--- src/rtl/bmult_mac_acc.sv ---
// bmult_mac_acc: dot-product accumulator placed after an external 10x10 multiplier.
// Operand pairs arrive on a valid/ready stream and are sent to the multiplier.
// Each returning product is added to a wide accumulator. When the product tagged
// "last" arrives, the sum and the product count are held on a valid/ready result port.
module bmult_mac_acc #(
  parameter int unsigned W       = 10,
  parameter int unsigned MUL_LAT = 2,
  parameter int unsigned ACC_W   = 32,
  parameter int unsigned CNT_W   = 16
) (
  input  logic               clk,
  input  logic               rst_n,
  input  logic               in_valid,
  output logic               in_ready,
  input  logic [W-1:0]       in_a,
  input  logic [W-1:0]       in_b,
  input  logic               in_last,
  output logic [W-1:0]       mul_a,
  output logic [W-1:0]       mul_b,
  input  logic [2*W-1:0]     mul_p,
  output logic               out_valid,
  input  logic               out_ready,
  output logic [ACC_W-1:0]   out_acc,
  output logic [CNT_W-1:0]   out_count,
  output logic               out_ovf
);

  // One extra bit on the adder catches the carry out of the accumulator.
  localparam int unsigned SW = ACC_W + 1;

  typedef enum logic [1:0] {
    ACCUM = 2'd0,
    DRAIN = 2'd1,
    HOLD  = 2'd2
  } state_t;

  state_t             state;
  logic [MUL_LAT-1:0] vld;
  logic [MUL_LAT-1:0] tag;
  logic [ACC_W-1:0]   acc;
  logic [CNT_W-1:0]   count;
  logic               ovf;

  logic               accept;
  logic               sample;
  logic               final_hit;
  logic [SW-1:0]      sum;
  logic [CNT_W-1:0]   count_inc;

  // Handshake decode, the product adder and the saturating count increment.
  always_comb begin
    accept    = in_valid & in_ready;
    sample    = vld[MUL_LAT-1];
    final_hit = sample & tag[MUL_LAT-1] & (state == DRAIN);
    sum       = {1'b0, acc} + SW'(mul_p);
    count_inc = (count == {CNT_W{1'b1}}) ? count : count + CNT_W'(1);
  end

  // Sequencer, operand issue, latency pipeline, accumulator and result registers.
  always_ff @(posedge clk or negedge rst_n) begin
    if (!rst_n) begin
      state     <= ACCUM;
      in_ready  <= 1'b1;
      vld       <= '0;
      tag       <= '0;
      mul_a     <= '0;
      mul_b     <= '0;
      acc       <= '0;
      count     <= '0;
      ovf       <= 1'b0;
      out_valid <= 1'b0;
      out_acc   <= '0;
      out_count <= '0;
      out_ovf   <= 1'b0;
    end else begin
      // The tagged valid pipeline keeps the multiplier's fixed latency.
      vld[0] <= accept;
      tag[0] <= accept & in_last;
      for (int i = 1; i < int'(MUL_LAT); i++) begin
        vld[i] <= vld[i-1];
        tag[i] <= tag[i-1];
      end

      if (accept) begin
        mul_a <= in_a;
        mul_b <= in_b;
      end

      if (final_hit) begin
        // The last product goes straight to the result, and the sums restart at zero.
        out_acc   <= sum[ACC_W-1:0];
        out_count <= count_inc;
        out_ovf   <= ovf | sum[ACC_W];
        out_valid <= 1'b1;
        acc       <= '0;
        count     <= '0;
        ovf       <= 1'b0;
      end else if (sample) begin
        acc   <= sum[ACC_W-1:0];
        count <= count_inc;
        ovf   <= ovf | sum[ACC_W];
      end

      case (state)
        ACCUM: begin
          if (accept && in_last) begin
            state    <= DRAIN;
            in_ready <= 1'b0;
          end
        end
        DRAIN: begin
          if (final_hit) begin
            state <= HOLD;
          end
        end
        HOLD: begin
          if (out_valid && out_ready) begin
            out_valid <= 1'b0;
            state     <= ACCUM;
            in_ready  <= 1'b1;
          end
        end
        default: begin
          state    <= ACCUM;
          in_ready <= 1'b1;
        end
      endcase
    end
  end

endmodule

--- config.mk ---
export PLATFORM = ihp-sg13g2
export DESIGN_NAME = bmult_mac_acc
export DESIGN_NICKNAME = d
export VERILOG_FILES = /design/src/rtl/bmult_mac_acc.sv
export SDC_FILE = /design/constraint.sdc
export NUM_CORES = 1
export LEC_CHECK = 0
export BUFFER_PORTS_ARGS = -buffer_cell sg13g2_buf_4
export CORE_MARGIN = 25
export CORE_UTILIZATION = 50
export CTS_BUF_LIST = sg13g2_buf_4 sg13g2_buf_8 sg13g2_buf_16
export DETAILED_ROUTE_END_ITERATION = 8
export PLACE_DENSITY = 0.73
export SLEW_MARGIN = 20
export SYNTH_ARGS = -nofsm -noshare
export SYNTH_HDL_FRONTEND = slang
export SYNTH_SLANG_ARGS = --single-unit
--- constraint.sdc ---
create_clock -name clk -period 2.57 [get_ports clk]
set_clock_uncertainty 0.1 [all_clocks]
set_input_delay 0.3855 -clock clk [delete_from_list [all_inputs] [get_ports clk]]
set_output_delay 0.3855 -clock clk [all_outputs]
set_load 0.01 [all_outputs]
==> impl_metrics.tcl, run 1 <==
set metrics [dict create \
    fin_crit_ns 2.11 \
    cts_resized 0 \
    path_cells "and2_1, a221oi_1, o21ai_1, a21o_1, a221oi_1, buf_1, nand3b_1, nor2_1, o21ai_1, a21o_1" \
    drt_drc_violations_left 0 \
    fp-row-count 42 \
    relSlewSlack_pct 80.2 \
    drtIter0Drc 331 \
    cts_buffer_depth 3 \
    wl_metal2_mm 13.7 \
    finalMaxSlewViolations 0 \
    place_congestion 0.487 \
    arrival_ns 2.27 \
    grt_pass1_wl_mm 39.0 \
    peakVddDrop_mv 13.9 \
    power.leakage_uw 0.711 \
    die-area_mm2 0.0442 \
    antenna_found_initial 0 \
    fill_cells 1268 \
    htreeDepth 5 \
    setup_viol 0 \
    cap_violations 0 \
    syn-cell-area_mm2 0.0128 \
    max_stage_delay_ns 0.40 \
    cts_sinks 126 \
    detailed_place_hpwl_mm 19.0 \
    power_uw 9020 \
    final_area_mm2 0.0159 \
    endpoint_kind "register" \
    layout_commonest_cell "dfrbpq_1" \
    ys_seq_area_share_pct 48.1 \
    num_antenna_cells 0 \
    ctsHoldBuffers 0 \
    cp_top_family "compound AO/OA/AOI/OAI gates" \
    fin_ws_ns 0.455 \
    cp_num_buf_inv 1 \
    violations "max-fanout violations" \
    metal3RoutedLength_mm 10.4 \
    grt_pass1_vias 6033 \
    io_buffers 115 \
    top_layer "Metal5" \
    setup_tns_ns 0 \
    numCtsBuffers 49 \
    syn_nets 840 \
    synth-seq-cells 126 \
    ant_nets 0 \
    pin_count 116 \
    rsz0062_at_grt "no" \
    die_w_um 210 \
    fp.dieH_um 210 \
    wl_metal4_um 388 \
    syn2layout_area_growth_pct 23.9 \
    synth_cell_types 32 \
    start_kind "register" \
    max_slew.worst_pin.slew_ns 0.496 \
    hold_violations 0 \
    critPathRequiredTime_ns 2.73 \
    drt-vias-per-instance 6.06 \
    start_util_pct 50.8 \
    p_per_area_mw_per_mm2 567 \
    cts_tree "done" \
    clock_latency_ns 0.37 \
    status "complete, but fails checks" \
    hp-class "register to register" \
    nets 1012 \
    cts_setup_buffers 0 \
    clk_pin_slew_ns 0.03 \
    drv_fanout 1 \
    grt_usage_pct 7.43 \
    dr.pass1.iters 4 \
    grt_start_max_net_pins 17 \
    max_freq_ghz 0.473 \
    critPathMaxFanout 8 \
    finalCritPeriodShare_pct 82.3 \
    totalWireLength_mm 24.6 \
    placed_area_mm2 0.0144 \
    synth_area_per_cell_um2 16.2 \
    cts-root-buf "buf_8" \
    layout_common_cells "dfrbpq_1 (126), o21ai_1 (117), buf_4 (115)" \
    grt_overflow 0 \
    wl_per_cell_um 25.4 \
    ys_warn_count 1 \
    coreArea_mm2 0.0253 \
    path_class "register to register" \
    utilization_pct 62.9 \
    worst_path_max_delay_cell "a221oi_1" \
    dp_slack_ns 0.219 \
    num_vias 5858 \
    num_tap_cells 0 \
    layout-drive-gt1-share_pct 17.7 \
    syn_inst 795 \
]
registers in the layout, indices dropped and copies added, names as in the netlist:
register and cells:
acc 32, out_acc 32, count 16, out_count 16, mul_a 10, mul_b 10, state 2, tag 2
vld 2, in_ready 1, out_ovf 1, out_valid 1, ovf 1
cells in the mapped netlist (all sizes together):
cell / count / area share (%)
dfrbpq: 126 / 48
o21ai: 117 / 8.3
buf: 72 / 5.4
nand2: 68 / 3.8
inv: 55 / 2.3
a21oi: 52 / 3.7
xnor2: 37 / 4.2
nor2: 33 / 1.9
xor2: 32 / 3.6
a21o: 25 / 2.5
nand3: 22 / 1.6
and2: 21 / 1.5
mux2: 21 / 3.0
nor3: 16 / 1.1
a22oi: 14 / 1.2
or2: 14 / 0.99
a221oi: 13 / 1.5
nand4: 10 / 0.85
and4: 9 / 1.0
or3: 8 / 0.79
nand3b: 7 / 0.69
nor4: 7 / 0.85
nand2b: 6 / 0.42
and3: 5 / 0.49
nor2b: 4 / 0.31
or4: 1 / 0.11
path summary, 6_finish.rpt:
check / from / end / slack (ns) / cells past startpoint
max: acc[8] / acc[23] / 0.46 / 10
min: tag[0] / tag[1] / 0.09 / 0
max reg2reg: acc[8] / acc[23] / 0.46 / 10
min reg2reg: tag[0] / tag[1] / 0.09 / 0
max in group asynchronous: rst_n / acc[1] / 1.57 / 4
min in group asynchronous: rst_n / out_acc[28] / 0.11 / 1
cell families (layout without fill, tap and decap cells):
family / after synthesis / count (layout) / synth area share (%)
AOI/OAI and AO/OA: 221 / 221 / 17.1
DFF: 126 / 126 / 48.1
muxes: 21 / 21 / 2.97
and+or+nand+nor: 231 / 231 / 16.4
buffers and inverters: 127 / 299 / 7.70
xor gates and xnor gates: 69 / 69 / 7.80
stage by stage:
stage          std cells  hold slack (ns)
6_report             967           0.0918
5_1_grt              967           0.0358
4_1_cts              967           0.0827
3_5_place_dp         916           0.0842
3_3_place_gp         916           0.0849
2_1_floorplan        795           0.0836
final cells by class:
type                            count  area (um^2)  share of cell area (%)
Clock buffer                       49         1500                    9.45
Timing Repair Buffer              193         2240                    14.1
Multi-Input combinational cell    542         5680                    35.7
Clock inverter                      2         10.9                  0.0684
Sequential cell                   126         6170                    38.8
Inverter                           55          299                    1.88
layer usage:
layer | global-route usage (%) | vias up
Metal3 | 11.3 | 80
Metal4 | 0 | 3
Metal1 | - | 3158
Metal5 | 0 | -
Metal2 | 19.2 | 2617
power breakdown:
group	internal, uW	switching [uW]
Clock	1840	714
Combinational	1230	1200
Sequential	3650	376
No activity file was read; power rests on OpenSTA's default activity.
==> inputs of run 2 (changes only) <==
Clock period 2.57 ns to 2.2 ns, I/O delays scaled along.
==> run 2 against run 1 <==
The flow still finishes with violations (max-fanout violations). Sequential share of layout area decreased by 0.088 points. Non-clock buffer count is 5 higher. Sequential power is 17% higher. Cell count up 0.52%. Clock-buffer cell count unchanged. Combinational power is 19% higher. Critical path depth is the same. Via count grew 0.56%. First-iteration DRC count decreased by 18%. Clock power rose by 18%. Largest power group unchanged. Highest routed layer is now Metal4.
==> impl_metrics.tcl, run 2 (same netlist as run 1, synthesis figures left out) <==
set metrics [dict create \
    status "complete, but fails checks" \
    violations "max-fanout violations" \
    totalWireLength_mm 25.1 \
    rr_worst_depth 10 \
    cts_setup_buffers 0 \
    num_tap_cells 0 \
    grt_pass1_wl_mm 39.9 \
    io_buffers 115 \
    relSlewSlack_pct 79.9 \
    dr.pass1.iters 5 \
    ctsHoldBuffers 0 \
    endpoint_kind "register" \
    fin_ws_ns 0.155 \
    top_regs "acc: 32 flops, out_acc: 32 flops" \
    pin_count 116 \
    syn2layout_area_growth_pct 24.1 \
    fin_crit_ns 2.04 \
    utilization_pct 63.0 \
    coreArea_mm2 0.0253 \
    grt_start_max_net_pins 17 \
    drtIter0Drc 273 \
    num_vias 5891 \
    layout_common_cells "dfrbpq_1 (126), o21ai_1 (117), buf_4 (115)" \
    setup_viol 0 \
    cap_violations 0 \
    rsz0062_at_grt "no" \
    drv_fanout 1 \
    finalMaxSlewViolations 0 \
    p_per_area_mw_per_mm2 664 \
    htreeDepth 5 \
    die_w_um 210 \
    start_util_pct 50.8 \
    cts_buffer_depth 3 \
    max_freq_ghz 0.489 \
    cts-root-buf "buf_8" \
    final_area_mm2 0.0159 \
    power.leakage_uw 0.708 \
    detailed_place_hpwl_mm 18.7 \
    grt_usage_pct 7.58 \
    cts_tree "done" \
    grt_overflow 0 \
    placed_area_mm2 0.0144 \
    clk_pin_slew_ns 0.03 \
    num_antenna_cells 0 \
    clock_latency_ns 0.37 \
    antenna_found_initial 0 \
    arrival_ns 2.17 \
    wl_per_cell_um 25.8 \
    layout_commonest_cell "dfrbpq_1" \
    nets 1017 \
    max_slew.worst_pin.slew_ns 0.505 \
    start_kind "register" \
    peakVddDrop_mv 8.51 \
    setup_tns_ns 0 \
    die-area_mm2 0.0442 \
    fp.dieH_um 210 \
    grt_pass1_vias 5992 \
    drt-vias-per-instance 6.06 \
    ant_nets 0 \
    place_congestion 0.490 \
    critPathRequiredTime_ns 2.33 \
    numCtsBuffers 49 \
    hold_violations 0 \
    layout-drive-gt1-share_pct 17.6 \
    cts_sinks 126 \
    worstHoldPathCells 2 \
    hp-class "primary input to register" \
    dp_slack_ns 0.0223 \
    finalCritPeriodShare_pct 92.9 \
    drt_drc_violations_left 0 \
    critPathMaxFanout 6 \
    cts_resized 0 \
    place_inst 921 \
    path_class "register to register" \
    fin_cells 972 \
    fp-row-count 42 \
]
[run 2: stage by stage]
stage	hold slack, ns	total power, uW
after detailed placement	0.0887	7620
after global placement	0.0857	7570
after floorplan	0.0836	6470
after CTS	0.0241	10700
after global routing	0.0172	11100
final	0.0539	10600
[run 2: critical path: stages (launching register included)]
cell and delay, ns:
dfrbpq_1 0.23, xnor2_1 0.16, nor4_2 0.25, nor2b_2 0.18, and2_1 0.11, a221oi_1 0.15
buf_1 0.16, nand3b_1 0.23, nor2_1 0.14, xnor2_1 0.09, o21ai_1 0.10
[run 2: metal layers]
| metal | vias up | global-route usage (%) | wire length [um] |
|---|---|---|---|
| Metal5 | - | 0 | 0 |
| Metal2 | 2649 | 20.0 | 14200 |
| Metal3 | 74 | 11.2 | 10500 |
| Metal4 | 0 | 0 | 443 |
| Metal1 | 3168 | - | - |
[run 2: final timing paths]
check	start	endpoint	slack, ns
setup / recovery	acc[10]	out_acc[23]	0.16
hold / removal	in_last	tag[0]	0.05
setup reg to reg	acc[10]	out_acc[23]	0.16
hold reg to reg	vld[0]	vld[1]	0.09
max in group asynchronous	rst_n	out_acc[5]	1.38
min in group asynchronous	rst_n	mul_a[9]	0.08
[run 2: final cells by class]
type | instances | area (um^2)
flip-flops and latches | 126 | 6170
clock inverters | 2 | 10.9
inverters | 55 | 299
multi-input cells | 542 | 5680
fillers | 1270 | 9360
clock buffers | 49 | 1500
repair buffers | 198 | 2280
[run 2: power breakdown]
group	internal (uW)	switching [uW]
Clock	2150	862
Sequential	4260	438
Combinational	1450	1430
Total	7870	2730
==> inputs of run 3 (changes only) <==
Settings changed: REMOVE_ABC_BUFFERS set to 1.
Clock period 2.2 ns to 2.4 ns, I/O delays scaled along.
==> run 3 against run 2 <==
The flow still finishes with violations (max-fanout violations). Register-to-register slack gained 0.18 ns. Clock-buffer cell count is the same. Total power down 8.5%. Largest cell class unchanged. Non-clock buffer count down 5. Global-route usage hardly changed. Wire length rose by 0.70%. Cell count decreased by 0.51%. Setup slack better by 0.18 ns. Combinational power down 9.0%. Critical endpoint is now out_acc[30]. Clock power fell by 8.9%. Sequential power shrank 8.1%. Sequential share of layout area is 0.084 points higher.
==> impl_metrics.tcl, run 3 (same netlist as run 1, synthesis figures left out) <==
set metrics [dict create \
    grt_pass1_wl_mm 40.2 \
    grt_start_max_net_pins 17 \
    antenna_found_initial 0 \
    p_seq_share_pct 44.5 \
    numCtsBuffers 49 \
    critPathMaxFanout 8 \
    pwr-share-clk_pct 28.4 \
    ctsHoldBuffers 0 \
    start_util_pct 50.8 \
    num_tap_cells 0 \
    max_slew.worst_pin.slew_ns 0.478 \
    fp-row-count 42 \
    violations "max-fanout violations" \
    relSlewSlack_pct 80.9 \
    power.leakage_uw 0.710 \
    layout-drive-gt1-share_pct 17.8 \
    drt_drc_violations_left 0 \
    htreeDepth 5 \
    cap_violations 0 \
    hold_violations 0 \
    grt_usage_pct 7.63 \
    die-area_mm2 0.0442 \
    clock_latency_ns 0.37 \
    fp.dieH_um 210 \
    cts-root-buf "buf_8" \
    drt-vias-per-instance 6.15 \
    top_regs "acc: 32 flops, out_acc: 32 flops" \
    finalMaxSlewViolations 0 \
    status "complete, but fails checks" \
    num_antenna_cells 0 \
    layout_common_cells "dfrbpq_1 (126), o21ai_1 (117), buf_4 (115)" \
    place_congestion 0.494 \
    io_buffers 115 \
    grt_overflow 0 \
    syn2layout_area_growth_pct 23.9 \
    die_w_um 210 \
    start_kind "register" \
    top_layer "Metal4" \
    num_vias 5951 \
    path_class "register to register" \
    setup_viol 0 \
    swShare_pct 25.7 \
    cts_sinks 126 \
    totalWireLength_mm 25.3 \
    p_per_area_mw_per_mm2 609 \
    p_comb_share_pct 27.1 \
    fin_cells 967 \
    grt_pass1_vias 6154 \
    detailed_place_hpwl_mm 19.1 \
    drtIter0Drc 343 \
    internal-power_uw 7200 \
    place_inst 916 \
    coreArea_mm2 0.0253 \
    drv_fanout 1 \
    clk_pin_slew_ns 0.02 \
    arrival_ns 2.21 \
    finalCritPeriodShare_pct 86.2 \
    rsz0062_at_grt "no" \
    endpoint_kind "register" \
    cts_tree "done" \
    hp-class "primary input to register" \
    critPathRequiredTime_ns 2.54 \
    max_freq_ghz 0.483 \
    power.switching_uw 2490 \
    cts_resized 0 \
    peakVddDrop_mv 10.4 \
    holdWs_ns 0.0696 \
    cts_setup_buffers 0 \
    wl_per_cell_um 26.1 \
    wl_metal4_um 359 \
    pin_count 116 \
    ant_nets 0 \
    fin_crit_ns 2.07 \
    nets 1012 \
    metal3RoutedLength_mm 10.7 \
    dr.pass1.iters 4 \
    cts_buffer_depth 3 \
    layout_commonest_cell "dfrbpq_1" \
    wl_metal2_mm 14.3 \
]
==> run 3: cell count changes in the layout (fill, tap and decap cells not counted), sizes merged <==
cell | before | now
buf | 247 | 242
==> run 3: final timing paths <==
check	slack, ns	start	endpoint	cells past startpoint
min reg2reg	0.09	tag[0]	tag[1]	0
min	0.07	in_last	tag[0]	2
max	0.33	acc[8]	out_acc[30]	10
max reg2reg	0.33	acc[8]	out_acc[30]	10
max in group asynchronous	1.41	rst_n	vld[1]	4
min in group asynchronous	0.24	rst_n	count[15]	2
==> run 3: routing by layer <==
metal | global-route usage, % | up-vias
Metal5 | 0 | -
Metal4 | 0 | 0
Metal3 | 11.7 | 92
Metal2 | 19.7 | 2705
Metal1 | - | 3154
==> run 3: power by group through the flow <==
stage          Sequential, uW  Combinational, uW  Clock [uW]
2_1_floorplan            4370               1400           0
3_3_place_gp             4320               2600           0
3_5_place_dp             4330               2640           0
4_1_cts                  4320               2660        2780
5_1_grt                  4400               2910        2890
6_report                 4320               2620        2750
==> run 3: layout make-up <==
class / instances / area, um^2
fillers: 1267 / 9390
flip-flops and latches: 126 / 6170
multi-input cells: 542 / 5680
repair buffers: 193 / 2240
clock buffers: 49 / 1500
inverters: 55 / 299
clock inverters: 2 / 10.9
==> run 3: critical path, cell delays in order (launching register included) <==
cell and delay (ns):
dfrbpq_1 0.27, and2_1 0.15, a221oi_1 0.08, o21ai_1 0.21, a21o_1 0.19, a221oi_1 0.22, nor4_2 0.20, buf_1 0.21
nand2_1 0.12, xor2_1 0.12, o21ai_1 0.09
==> run 3: through the flow <==
step / area, um^2 / TNS, ns / power [uW] / util (%) / worst slack (ns)
after floorplan: 12200 / -162.40 / 5770 / - / -2.76
after global placement: 14400 / 0 / 6920 / 56.9 / 0.221
after detailed placement: 14400 / 0 / 6970 / 56.9 / 0.141
after CTS: 15900 / 0 / 9770 / 62.9 / 0.363
after global routing: 15900 / 0 / 10200 / 62.9 / 0.168
final: 15900 / 0 / 9690 / 62.9 / 0.331
